--- src/rtl/q4_pkg.sv ---
`default_nettype none
// ============================================================================
//  Module      : q4_pkg
//  Description : Shared definitions for the q4 memory-access stage: access
//                size encodings (funct3), FSM state type, control width.
//  Revision    : 1.0 - initial release
// ============================================================================
package q4_pkg;

    localparam int CTRL_WIDTH_DEFAULT = 16;

    // funct3 access-size encodings; the 1xx forms exist for loads only
    localparam logic [2:0] F3_BYTE  = 3'b000;
    localparam logic [2:0] F3_HALF  = 3'b001;
    localparam logic [2:0] F3_WORD  = 3'b010;
    localparam logic [2:0] F3_BYTEU = 3'b100;
    localparam logic [2:0] F3_HALFU = 3'b101;

    // Bus transaction FSM
    typedef enum logic [1:0] {
        ST_IDLE = 2'd0,
        ST_REQ  = 2'd1,
        ST_RESP = 2'd2
    } state_t;

endpackage
`default_nettype wire

--- src/rtl/q4_mem_access_lsu_align.sv ---
`default_nettype none
// ============================================================================
//  Module      : lsu_align
//  Description : Combinational load/store alignment: byte enables and store
//                lane steering, misalign/illegal detection, load lane select
//                with sign or zero extension.
//  Revision    : 1.0 - initial release
// ============================================================================
module lsu_align
    import q4_pkg::*;
(
    input  logic [1:0]  byte_off,
    input  logic [2:0]  funct3,
    input  logic        is_store,
    input  logic [31:0] store_data,
    input  logic [31:0] rdata,
    output logic [3:0]  be,
    output logic [31:0] wdata,
    output logic        misaligned,
    output logic        illegal,
    output logic [31:0] load_data
);

    logic [7:0]  lane_byte;
    logic [15:0] lane_half;

    // Store side: byte enables, replicated write data and access legality
    always_comb begin
        be         = 4'b0000;
        wdata      = store_data;
        misaligned = 1'b0;
        illegal    = 1'b0;
        case (funct3)
            F3_BYTE, F3_BYTEU: begin
                be    = 4'b0001 << byte_off;
                wdata = {4{store_data[7:0]}};
            end
            F3_HALF, F3_HALFU: begin
                be         = 4'b0011 << {byte_off[1], 1'b0};
                wdata      = {2{store_data[15:0]}};
                misaligned = byte_off[0];
            end
            F3_WORD: begin
                be         = 4'b1111;
                misaligned = |byte_off;
            end
            default: illegal = 1'b1;
        endcase
        // Unsigned variants are meaningless for stores
        if (is_store && funct3[2]) begin
            illegal = 1'b1;
        end
    end

    // Load side: pick the addressed lane, then extend to 32 bits
    always_comb begin
        case (byte_off)
            2'd0:    lane_byte = rdata[7:0];
            2'd1:    lane_byte = rdata[15:8];
            2'd2:    lane_byte = rdata[23:16];
            default: lane_byte = rdata[31:24];
        endcase
        lane_half = byte_off[1] ? rdata[31:16] : rdata[15:0];
        case (funct3)
            F3_BYTE:  load_data = {{24{lane_byte[7]}}, lane_byte};
            F3_BYTEU: load_data = {24'd0, lane_byte};
            F3_HALF:  load_data = {{16{lane_half[15]}}, lane_half};
            F3_HALFU: load_data = {16'd0, lane_half};
            F3_WORD:  load_data = rdata;
            default:  load_data = 32'd0;
        endcase
    end

endmodule
`default_nettype wire

--- src/rtl/q4_mem_access.sv ---
`default_nettype none
// ============================================================================
//  Module      : q4_mem_access
//  Description : Memory-access pipeline stage. Issues loads/stores on a
//                req/gnt/rvalid bus, stalls upstream while a transaction is
//                outstanding, and registers results toward writeback.
//  Revision    : 1.0 - initial release
// ============================================================================
module q4_mem_access
    import q4_pkg::*;
#(
    parameter int CTRL_WIDTH = CTRL_WIDTH_DEFAULT
) (
    input  logic                  clk,
    input  logic                  rst_n,
    input  logic [31:0]           pc_next_i,
    input  logic [31:0]           alu_out_i,
    input  logic [31:0]           reg_rd_data2_i,
    input  logic [4:0]            reg_wr_port_i,
    input  logic [CTRL_WIDTH-1:0] ctrl_q4_i,
    input  logic                  mem_rd_i,
    input  logic                  mem_wr_i,
    input  logic [2:0]            funct3_i,
    output logic                  dmem_req_o,
    output logic                  dmem_we_o,
    output logic [31:0]           dmem_addr_o,
    output logic [3:0]            dmem_be_o,
    output logic [31:0]           dmem_wdata_o,
    input  logic                  dmem_gnt_i,
    input  logic                  dmem_rvalid_i,
    input  logic [31:0]           dmem_rdata_i,
    output logic                  stall_o,
    output logic [31:0]           pc_next_o,
    output logic [31:0]           alu_out_o,
    output logic [31:0]           mem_data_o,
    output logic [4:0]            reg_wr_port_o,
    output logic [CTRL_WIDTH-1:0] ctrl_q4_o,
    output logic                  fault_o
);

    state_t      state;
    state_t      state_next;
    logic        memop;
    logic        is_store;
    logic        is_load;
    logic        misaligned;
    logic        illegal;
    logic        fault;
    logic        req;
    logic        complete;
    logic        stall;
    logic [31:0] load_data;

    // A store wins when both load and store are flagged
    assign memop    = mem_rd_i | mem_wr_i;
    assign is_store = mem_wr_i;
    assign is_load  = mem_rd_i & ~mem_wr_i;
    assign fault    = memop & (misaligned | illegal);

    lsu_align u_align (
        .byte_off   (alu_out_i[1:0]),
        .funct3     (funct3_i),
        .is_store   (is_store),
        .store_data (reg_rd_data2_i),
        .rdata      (dmem_rdata_i),
        .be         (dmem_be_o),
        .wdata      (dmem_wdata_o),
        .misaligned (misaligned),
        .illegal    (illegal),
        .load_data  (load_data)
    );

    assign dmem_we_o   = mem_wr_i;
    assign dmem_addr_o = {alu_out_i[31:2], 2'b00};

    // Request and stall are forced low while reset is asserted
    assign stall      = memop & ~fault & ~complete;
    assign dmem_req_o = rst_n & req;
    assign stall_o    = rst_n & stall;

    // FSM state register
    always_ff @(posedge clk or negedge rst_n) begin
        if (!rst_n) begin
            state <= ST_IDLE;
        end else begin
            state <= state_next;
        end
    end

    // FSM next state, bus request and transaction completion
    always_comb begin
        state_next = state;
        req        = 1'b0;
        complete   = 1'b0;
        case (state)
            ST_IDLE: begin
                if (memop && !fault) begin
                    req = 1'b1;
                    if (dmem_gnt_i) begin
                        if (is_store) begin
                            complete = 1'b1;
                        end else begin
                            state_next = ST_RESP;
                        end
                    end else begin
                        state_next = ST_REQ;
                    end
                end
            end
            ST_REQ: begin
                req = 1'b1;
                if (dmem_gnt_i) begin
                    if (is_store) begin
                        complete   = 1'b1;
                        state_next = ST_IDLE;
                    end else begin
                        state_next = ST_RESP;
                    end
                end
            end
            ST_RESP: begin
                // gnt is meaningless here; only the read response matters
                if (dmem_rvalid_i) begin
                    complete   = 1'b1;
                    state_next = ST_IDLE;
                end
            end
            default: state_next = ST_IDLE;
        endcase
    end

    // Memory-to-writeback register: bubble while stalled, squash on fault
    always_ff @(posedge clk or negedge rst_n) begin
        if (!rst_n) begin
            pc_next_o     <= 32'd0;
            alu_out_o     <= 32'd0;
            mem_data_o    <= 32'd0;
            reg_wr_port_o <= 5'd0;
            ctrl_q4_o     <= '0;
            fault_o       <= 1'b0;
        end else if (stall) begin
            pc_next_o     <= 32'd0;
            alu_out_o     <= 32'd0;
            mem_data_o    <= 32'd0;
            reg_wr_port_o <= 5'd0;
            ctrl_q4_o     <= '0;
            fault_o       <= 1'b0;
        end else if (fault) begin
            pc_next_o     <= pc_next_i;
            alu_out_o     <= alu_out_i;
            mem_data_o    <= 32'd0;
            reg_wr_port_o <= 5'd0;
            ctrl_q4_o     <= '0;
            fault_o       <= 1'b1;
        end else begin
            pc_next_o     <= pc_next_i;
            alu_out_o     <= alu_out_i;
            mem_data_o    <= is_load ? load_data : 32'd0;
            reg_wr_port_o <= reg_wr_port_i;
            ctrl_q4_o     <= ctrl_q4_i;
            fault_o       <= 1'b0;
        end
    end

endmodule
`default_nettype wire

--- config.mk ---
export PLATFORM = ihp-sg13g2
export DESIGN_NAME = q4_mem_access
export DESIGN_NICKNAME = d
export VERILOG_FILES = /design/src/rtl/q4_pkg.sv /design/src/rtl/q4_mem_access_lsu_align.sv /design/src/rtl/q4_mem_access.sv
export SDC_FILE = /design/constraint.sdc
export NUM_CORES = 1
export LEC_CHECK = 0
export BUFFER_PORTS_ARGS = -buffer_cell sg13g2_buf_1
export CORE_UTILIZATION = 45
export DETAILED_ROUTE_END_ITERATION = 7
export GPL_TIMING_DRIVEN = 0
export HOLD_SLACK_MARGIN = 0.12
export PLACE_DENSITY_LB_ADDON = 0.08
export SLEW_MARGIN = 20
export SYNTH_ARGS = -nofsm -noshare
export SYNTH_HDL_FRONTEND = slang
export SYNTH_SLANG_ARGS = --single-unit
export TNS_END_PERCENT = 20
--- constraint.sdc ---
create_clock -name clk -period 2.7 [get_ports clk]
set_clock_uncertainty 0.05 [all_clocks]
set_input_delay 0.27 -clock clk [delete_from_list [all_inputs] [get_ports clk]]
set_output_delay 0.27 -clock clk [all_outputs]
set_load 0.03 [all_outputs]
==> run metrics, run 1 <==
fin worst setup slack=0.768 ns; clk buf depth=3; Hold Path Depth=3; Die H=180 µm; Ports=347; Hold Crit Start=dmem_rdata_i[13]; slowest CP cell=a221oi_1; max frequency=518 MHz; cts bufs inserted=49; worst rel slew slack=80.1%; Mapped Area=0.00940 mm²; vias in the first global route=5692; post-synthesis cell type count=30; starting density of the core=46.7%; WL final=31700 µm; synthesized area per cell=20.7 µm²; fin nets=1167; DR vias/cell=5.29; CP Capture Type=output pin; clk root buf=buf_8; # clock sinks=120; diode count=0; CP Max Fanout=8; die area=0.0322 mm²; Area growth, synth to finish=66.4%; critical path class=in2out; delay of the slowest cell on the worst path=0.45 ns; Seq/Total Area, Yosys=62.5%; Pwr Total=5.66 mW; R2R depth=8; Slew @ Worst Pin=0.499 ns; DP HPWL=21700 µm; Hold Crit Endpoint=mem_data_o[13]; # setup viols final=0; RSZ-0062 raised after global routing=false; layout cell share with drive strength beyond 1=8.97%; Worst Path Required=2.38 ns; htree depth=5; initial antenna violation count=0; Chip Width=180 µm; drt pass-1 iters=4; Tap Count=0; pre-CTS WS=0.756 ns; worst reg2reg setup slack=1.06 ns; most common cell after layout, fill and taps aside=buf_1; shortest period the worst path allows=1.93 ns; PD cells=362 mW/mm²; core area=0.0201 mm²; routed via count=5367; DR iter-0 viols=379; first-pass GRT wire length=45900 µm; most frequent CP cell=buf_1; DRC=0; failing checks=fanout limit; status=complete, but fails checks; max-fanout violation count=1; most frequent cells in the layout=440 x buf_1, 120 x dfrbpq_1, 114 x dlygate4sd3_1; worst-path cell chain=buf_1 -> buf_4 -> buf_1 -> inv_1 -> a221oi_1 -> inv_1 -> buf_1; FP Rows=37; Leakage=449 nW; peak supply drop=5100 µV; crit path launch type=input port; Hold WC Path Type=in2reg; final cycle utilization of the critical path=71.5%; GPL Wtd Cong=0.627; CTS clk-pin slew, worst paths=0.02 ns; crit path launch=alu_out_i[1]; Final Hold Fails=0; Mapped Cells=454; Top FF cell, synth=dfrbpq_1; Ys Warns=1; max_cap viols=0; Worst-Skew Late Latency=0.37 ns; Synth Register Bits=120; CTS tree=built; Tot GR Track Use=13.0%; reg2reg end=mem_data_o[6]; Worst R2R Start=state[1]; IO buf count=343; global route total overflow=0; fin. max-slew vios=0; largest net degree at the start of global routing=17; drt wl/cell=31.3 µm; Critical Path AT=1.61 ns; DRT antenna net count=0
-- power by group --
part	switching, mW	internal, mW
clock network	0.705	1.76
logic	0.389	0.285
registers	0.0188	2.51
total	1.11	4.55
-- per-layer routing --
| layer | routed length (µm) | share of wire (%) | track usage, % | vias to the layer above |
|---|---|---|---|---|
| Metal1 | - | - | - | 2675 |
| Metal2 | 17200 | 54 | 33.8 | 2534 |
| Metal3 | 13200 | 42 | 18.7 | 158 |
| Metal4 | 1380 | 4.3 | 1.39 | 0 |
| Metal5 | 0 | 0 | 0 | - |
-- critical path, delay by kind of cell --
| family | cells | cell delay [ns] |
|---|---|---|
| AO/OA/AOI/OAI | 1 | 0.45 |
| buffers and inverters | 6 | 0.88 |
-- Yosys cell counts, types with 2 or more instances --
library cell,number,area (µm²)
a221oi_1,2,29.0
inv_1,6,32.7
a22oi_1,16,174
a21o_1,3,38.1
nand2b_1,9,81.6
a21oi_1,21,191
nor2_1,7,50.8
or2_1,2,18.1
nor2b_1,77,699
buf_4,5,72.6
o21ai_1,11,99.8
a21oi_2,20,290
dfrbpq_1,120,5880
and2_1,27,245
buf_8,8,189
buf_2,4,36.3
buf_1,51,370
nand4_1,2,21.8
mux2_1,26,472
buf_16,2,90.7
nand2_1,26,189
-- state kept, by name, summed over array words and instances (netlist names) --
name           count
state              2
alu_out_o         32
reg_wr_port_o      5
mem_data_o        32
ctrl_q4_o         16
pc_next_o         32
fault_o            1
-- repair_timing --
| item | in CTS | in global routing |
|---|---|---|
| setup buffers | 0 | 0 |
| resized for setup | 0 | 0 |
| hold endpoints to repair | 109 | 0 |
| hold buffers | 114 | 0 |
-- worst max-delay path by stage --
stage | to | cells past startpoint
final | dmem_be_o[0] | 7
after floorplan | stall_o | 6
after global placement | dmem_req_o | 3
after CTS | dmem_be_o[0] | 7
after detailed placement | dmem_be_o[0] | 7
after global routing | dmem_be_o[0] | 7
-- metrics by stage --
| stage | cell area (µm²) | cells | utilization (%) | hold WS (ns) | TNS (ns) |
|---|---|---|---|---|---|
| after global routing | 15600 | 1015 | 77.7 | 0.160 | 0 |
| after global placement | 11900 | 798 | 59.1 | 0.276 | -74.00 |
| after CTS | 15600 | 1015 | 77.7 | 0.125 | 0 |
| after detailed placement | 12200 | 844 | 60.7 | 0.291 | 0 |
| final | 15600 | 1015 | 77.7 | 0.134 | 0 |
| after floorplan | 9410 | 455 | - | 0.263 | 0 |
-- area by class of cell --
cell class | count | area [µm²]
Tie cell | 2 | 14.5
Buffer | 70 | 758
Multi-Input combinational cell | 257 | 2730
Clock inverter | 8 | 43.5
Clock buffer | 49 | 1500
Fill cell | 733 | 4500
Timing Repair Buffer | 503 | 4680
Inverter | 6 | 32.7
Sequential cell | 120 | 5880
-- logic make-up after synthesis --
group	count (synthesis)	synth area share, %
and+or+nand+nor	157	14.8
muxes	27	5.42
buffers and inverters	76	8.41
AOI/OAI and AO/OA	73	8.74
other	1	0.0772
DFF	120	62.5
Power figures use the tool's default switching activity.
==> run 2, diff against run 1 <==
clock period = 1.8 ns   (was 2.7 ns; I/O delays follow)
==> run 2 against run 1 <==
The run still ends with fanout limit unresolved. Combinational power rose by 54%. Sequential cell count unchanged. Count of clock-buffer cells in the layout is the same.
==> run metrics, run 2 (same netlist as run 1, synthesis figures left out) <==
crit-path leading delay family=buffers and inverters (unchanged); max-fanout violation count=1 (unchanged); final cycle utilization of the critical path=93.6%; Hold WC Path Type=in2reg (unchanged); vias in the first global route=5761 (was 5692); Tot GR Track Use=13.2% (was 13.0%); failing checks=fanout limit (unchanged); most common cell after layout, fill and taps aside=buf_1 (unchanged); Ports=347 (unchanged); # clock sinks=120 (unchanged); die area=0.0322 mm² (unchanged); Worst Path Required=1.99 ns (was 2.38 ns); Pwr Total=8.53 mW (was 5.66 mW); DRT antenna net count=0 (unchanged); Fillers=698 (was 733); FP Rows=37 (unchanged); worst-path cell chain=dlygate4sd3_1 -> buf_1 -> nand2_1 -> o21ai_1 -> nand4_1 -> buf_4 -> buf_16 -> buf_2 -> a21oi_2 -> dlygate4sd3_1 (was buf_1 -> buf_4 -> buf_1 -> inv_1 -> a221oi_1 -> inv_1 -> buf_1); fin. max-slew vios=0 (unchanged); Metal4 WL=1350 µm (was 1380 µm); clk root buf=buf_8 (unchanged); diode count=0 (unchanged); Top Registers=alu_out_o: 32 flops, mem_data_o: 32 flops, pc_next_o: 32 flops (unchanged); Metal3 Wirelength=13400 µm (was 13200 µm); CP Max Fanout=8 (unchanged); DRC=0 (unchanged); PD cells=533 mW/mm² (was 362 mW/mm²); GPL Wtd Cong=0.627 (unchanged); drt wl/cell=31.0 µm (was 31.3 µm); Die H=180 µm (unchanged); Metal2 wire length=17500 µm (was 17200 µm); critical path class=in2reg (was in2out); IO buf count=343 (unchanged); max frequency=594 MHz; core area=0.0201 mm² (unchanged); RSZ-0062 raised after global routing=false (unchanged); initial antenna violation count=0 (unchanged); fin nets=1190 (was 1167); status=complete, but fails checks (unchanged); Tap Count=0 (unchanged); CP Capture Type=flop (was output pin); Min Hold Slack=0.137 ns (was 0.134 ns); shortest period the worst path allows=1.68 ns; delay of the slowest cell on the worst path=0.38 ns (was 0.45 ns); Worst-Skew Late Latency=0.36 ns (was 0.37 ns); first-pass GRT wire length=46500 µm (was 45900 µm); # setup viols final=0 (unchanged); global route total overflow=0 (unchanged); CTS tree=built (unchanged); WL final=32200 µm (was 31700 µm); htree depth=5 (unchanged); DR vias/cell=5.32 (was 5.29); largest net degree at the start of global routing=17 (unchanged); most frequent CP cell=dlygate4sd3_1 (was buf_1); DP HPWL=21700 µm (unchanged); Area growth, synth to finish=70.0% (was 66.4%); Final Hold Fails=0 (unchanged); CTS clk-pin slew, worst paths=0.03 ns (was 0.02 ns); DR iter-0 viols=380 (was 379); starting density of the core=46.7% (unchanged); peak supply drop=13600 µV (was 5100 µV); Critical Path AT=1.87 ns (was 1.61 ns); most frequent cells in the layout=441 x buf_1, 133 x dlygate4sd3_1, 120 x dfrbpq_1 (was 440 x buf_1, 120 x dfrbpq_1, 114 x dlygate4sd3_1); drt pass-1 iters=4 (unchanged); slowest CP cell=dlygate4sd3_1 (was a221oi_1); Final Util=79.4% (was 77.7%); layout cell share with drive strength beyond 1=9.06% (was 8.97%); Leakage=438 nW (was 449 nW); Chip Width=180 µm (unchanged); crit path launch type=input port (unchanged); routed via count=5517 (was 5367); max_cap viols=0 (unchanged); worst rel slew slack=89.4% (was 80.1%); cts bufs inserted=49 (unchanged); Slew @ Worst Pin=0.267 ns (was 0.499 ns); worst path bufs/invs=6 (unchanged); clk buf depth=3 (unchanged)
## run 2: cell count changes in the layout (fill, tap and decap cells not counted)
cell           previous run  this run
dlygate4sd3_1           114       133
buf_1                   440       441
buf_2                     4         7
## run 2: timing repair
action                     CTS  global route
setup endpoints to repair    0             8
hold buffers               133             0
gates resized for setup      0             2
setup buffers                0             4
hold endpoints to repair   119             0
## run 2: area by class of cell
class	count	area [µm²]	share of cell area, %
Sequential cell	120	5880	36.8
Timing Repair Buffer	526	5030	31.5
Multi-Input combinational cell	257	2730	17.0
Clock buffer	49	1500	9.41
Buffer	70	758	4.74
Clock inverter	8	43.5	0.272
Inverter	6	32.7	0.204
Tie cell	2	14.5	0.0908
## run 2: path summary, 6_finish.rpt
| kind | start | endpoint | slack (ns) | depth (start not counted) |
|---|---|---|---|---|
| max | dmem_gnt_i | mem_data_o[6] | 0.12 | 10 |
| min | funct3_i[0] | fault_o | 0.14 | 4 |
| max reg2reg | state[0] | pc_next_o[28] | 0.25 | 9 |
| min reg2reg | state[1] | state[0] | 0.35 | 2 |
| max in group asynchronous | rst_n | mem_data_o[30] | 0.81 | 5 |
| min in group asynchronous | rst_n | state[1] | 0.28 | 3 |
## run 2: worst register-to-register path: cells and delay by family, from the launching register on
family                 cells  stage delay [ns]
buffers and inverters      5             0.80
and+or+nand+nor            3             0.28
DFF                        1             0.19
AOI/OAI and AO/OA          1             0.11
## run 2: per-stage QoR
| stage | instance area, µm² | setup slack (ns) | instances | TNS [ns] |
|---|---|---|---|---|
| 2_1_floorplan | 9410 | 0.653 | 455 | 0 |
| 3_3_place_gp | 11900 | -1.54 | 798 | -172.64 |
| 3_5_place_dp | 12200 | -0.0425 | 844 | -0.956 |
| 4_1_cts | 16000 | 0.0404 | 1034 | 0 |
| 5_1_grt | 16000 | 0.00425 | 1038 | 0 |
| 6_report | 16000 | 0.116 | 1038 | 0 |
## run 2: power breakdown
part | internal (mW) | total, mW | switching (mW)
combinational | 0.445 | 1.04 | 0.590
clock | 2.64 | 3.70 | 1.06
sequential | 3.76 | 3.79 | 0.0287
## run 2: metal layers
metal | global-route usage, % | vias to the layer above | part of all wire (%)
Metal1 | - | 2722 | -
Metal2 | 34.8 | 2628 | 54
Metal3 | 18.7 | 167 | 41
Metal4 | 1.04 | 0 | 4.2
Metal5 | 0 | - | 0
==> run 3, diff against run 2 <==
SETUP_SLACK_MARGIN = 0.15   (was default)
==> run 3 against run 2 <==
The flow still finishes with violations (fanout limit). Design area grew 0.11%. Cell count did not move. Clock power barely moved. Maximum frequency increased by 7.8%. Critical path type is now in2out. Largest cell class unchanged.
==> run metrics, run 3 (same netlist as run 1, synthesis figures left out) <==
status=complete, but fails checks (unchanged); failing checks=fanout limit (unchanged); DRT antenna net count=0 (unchanged); # setup viols final=0 (unchanged); fin nets=1190 (unchanged); Chip Width=180 µm (unchanged); Tap Count=0 (unchanged); cts bufs inserted=49 (unchanged); peak supply drop=8230 µV (was 13600 µV); max_cap viols=0 (unchanged); starting density of the core=46.7% (unchanged); first-pass GRT wire length=46700 µm (was 46500 µm); Metal3 Wirelength=13400 µm (about the same); Leakage=436 nW (was 438 nW); Final Hold Fails=0 (unchanged); DR iter-0 viols=365 (was 380); Hold WC Path Type=in2reg (unchanged); crit-path leading delay family=buffers and inverters (unchanged); DR vias/cell=5.36 (was 5.32); Fillers=705 (was 698); crit path launch type=input port (unchanged); fin. max-slew vios=0 (unchanged); Tot GR Track Use=13.2% (about the same); Pwr Total=8.53 mW (about the same); layout cell share with drive strength beyond 1=9.63% (was 9.06%); worst path bufs/invs=7 (was 6); Worst-Skew Late Latency=0.36 ns (about the same); GPL Wtd Cong=0.627 (unchanged); CTS clk-pin slew, worst paths=0.02 ns (was 0.03 ns); core area=0.0201 mm² (unchanged); RSZ-0062 raised after global routing=true (was false); CP Capture Type=output pin (was flop); initial antenna violation count=0 (unchanged); delay of the slowest cell on the worst path=0.18 ns (was 0.38 ns); WL final=32300 µm (was 32200 µm); largest net degree at the start of global routing=17 (unchanged); drt pass-1 iters=4 (unchanged); Area growth, synth to finish=70.2% (was 70.0%); pre-CTS WS=-0.0425 ns (unchanged); fin worst setup slack=0.238 ns (was 0.116 ns); IO buf count=343 (unchanged); Metal4 WL=1400 µm (was 1350 µm); Top Registers=alu_out_o: 32 flops, mem_data_o: 32 flops, pc_next_o: 32 flops (unchanged); drt wl/cell=31.1 µm (was 31.0 µm); PD cells=533 mW/mm² (about the same); Slew @ Worst Pin=0.266 ns (was 0.267 ns); Worst Path Required=1.57 ns (was 1.99 ns); CP Max Fanout=8 (unchanged); DRC=0 (unchanged); routed via count=5560 (was 5517); CTS tree=built (unchanged); global route total overflow=0 (unchanged); worst reg2reg setup slack=0.38 ns (was 0.25 ns); worst-path cell chain=buf_8 -> buf_1 -> buf_2 -> buf_2 -> buf_1 -> buf_1 -> a21oi_1 -> o21ai_1 -> buf_1 (was dlygate4sd3_1 -> buf_1 -> nand2_1 -> o21ai_1 -> nand4_1 -> buf_4 -> buf_16 -> buf_2 -> a21oi_2 -> dlygate4sd3_1); critical path class=in2out (was in2reg); vias in the first global route=5782 (was 5761); diode count=0 (unchanged); Critical Path AT=1.33 ns (was 1.87 ns); final cycle utilization of the critical path=86.8% (was 93.6%); Die H=180 µm (unchanged); die area=0.0322 mm² (unchanged); htree depth=5 (unchanged); worst rel slew slack=89.4% (about the same); clk root buf=buf_8 (unchanged); most frequent CP cell=buf_1 (was dlygate4sd3_1); FP Rows=37 (unchanged); max-fanout violation count=1 (unchanged); shortest period the worst path allows=1.56 ns (was 1.68 ns); clk buf depth=3 (unchanged); # clock sinks=120 (unchanged); DP HPWL=21700 µm (unchanged); Metal2 wire length=17500 µm (about the same); max frequency=640 MHz (was 594 MHz); most frequent cells in the layout=437 x buf_1, 132 x dlygate4sd3_1, 120 x dfrbpq_1 (was 441 x buf_1, 133 x dlygate4sd3_1, 120 x dfrbpq_1); most common cell after layout, fill and taps aside=buf_1 (unchanged); Ports=347 (unchanged); slowest CP cell=buf_1 (was dlygate4sd3_1)
run 3: cell count changes in the layout (fill, tap and decap cells not counted):
| cell | change |
|---|---|
| buf_1 | -4 |
| buf_2 | +4 |
| buf_8 | +1 |
| dlygate4sd3_1 | -1 |
| nor2_1 | -1 |
| nor2_2 | +1 |
run 3: worst paths after layout:
| path | from | end | depth (start not counted) |
|---|---|---|---|
| worst min register to register | state[1] | state[0] | 2 |
| max in group asynchronous | rst_n | mem_data_o[30] | 5 |
| worst max-delay path | funct3_i[0] | dmem_wdata_o[29] | 9 |
| worst min-delay path | funct3_i[0] | fault_o | 4 |
| min in group asynchronous | rst_n | state[0] | 3 |
| worst max register to register | state[1] | mem_data_o[2] | 7 |
run 3: metrics by stage:
| stage | instances | hold slack [ns] | util [%] | instance area [µm²] | setup TNS [ns] |
|---|---|---|---|---|---|
| 5_1_grt | 1038 | 0.124 | 79.5 | 16000 | 0 |
| 6_report | 1038 | 0.140 | 79.5 | 16000 | 0 |
| 3_5_place_dp | 844 | 0.276 | 60.7 | 12200 | -0.956 |
| 4_1_cts | 1035 | 0.120 | 79.2 | 16000 | 0 |
| 3_3_place_gp | 798 | 0.273 | 59.1 | 11900 | -172.64 |
| 2_1_floorplan | 455 | 0.183 | - | 9410 | 0 |
run 3: power breakdown:
| part | switching [mW] | internal, mW | total (mW) |
|---|---|---|---|
| Sequential | 0.0285 | 3.76 | 3.79 |
| Clock | 1.06 | 2.64 | 3.70 |
| Combinational | 0.592 | 0.448 | 1.04 |
run 3: area by class of cell:
cell class                 count  area (µm²)  share of cell area (%)
inverter                       6        32.7                   0.204
multi-input combinational    257        2730                    17.1
tie                            2        14.5                  0.0907
timing repair buffer         526        5040                    31.5
clock buffer                  49        1500                    9.40
sequential                   120        5880                    36.7
buffer                        70         758                    4.74
clock inverter                 8        43.5                   0.272
run 3: timing repair:
| action | in CTS | in global routing |
|---|---|---|
| pin swaps | 1 | 1 |
| setup buffers | 2 | 3 |
| hold buffers | 132 | 0 |
| setup endpoints to repair | 2 | 55 |
| endpoints found under the hold margin | 119 | 0 |
| resized for setup | 0 | 6 |
run 3: per-layer routing:
metal	vias to the layer above	part of all wire [%]	track usage, %
Metal2	2644	54	34.9
Metal1	2724	-	-
Metal4	0	4.3	0.968
Metal3	192	42	18.8
Metal5	-	0	0
run 3: worst min-delay path: stages:
cell and delay [ns]:
buf_8 0.05, nor4_2 0.04, or2_2 0.15, nor2_1 0.07
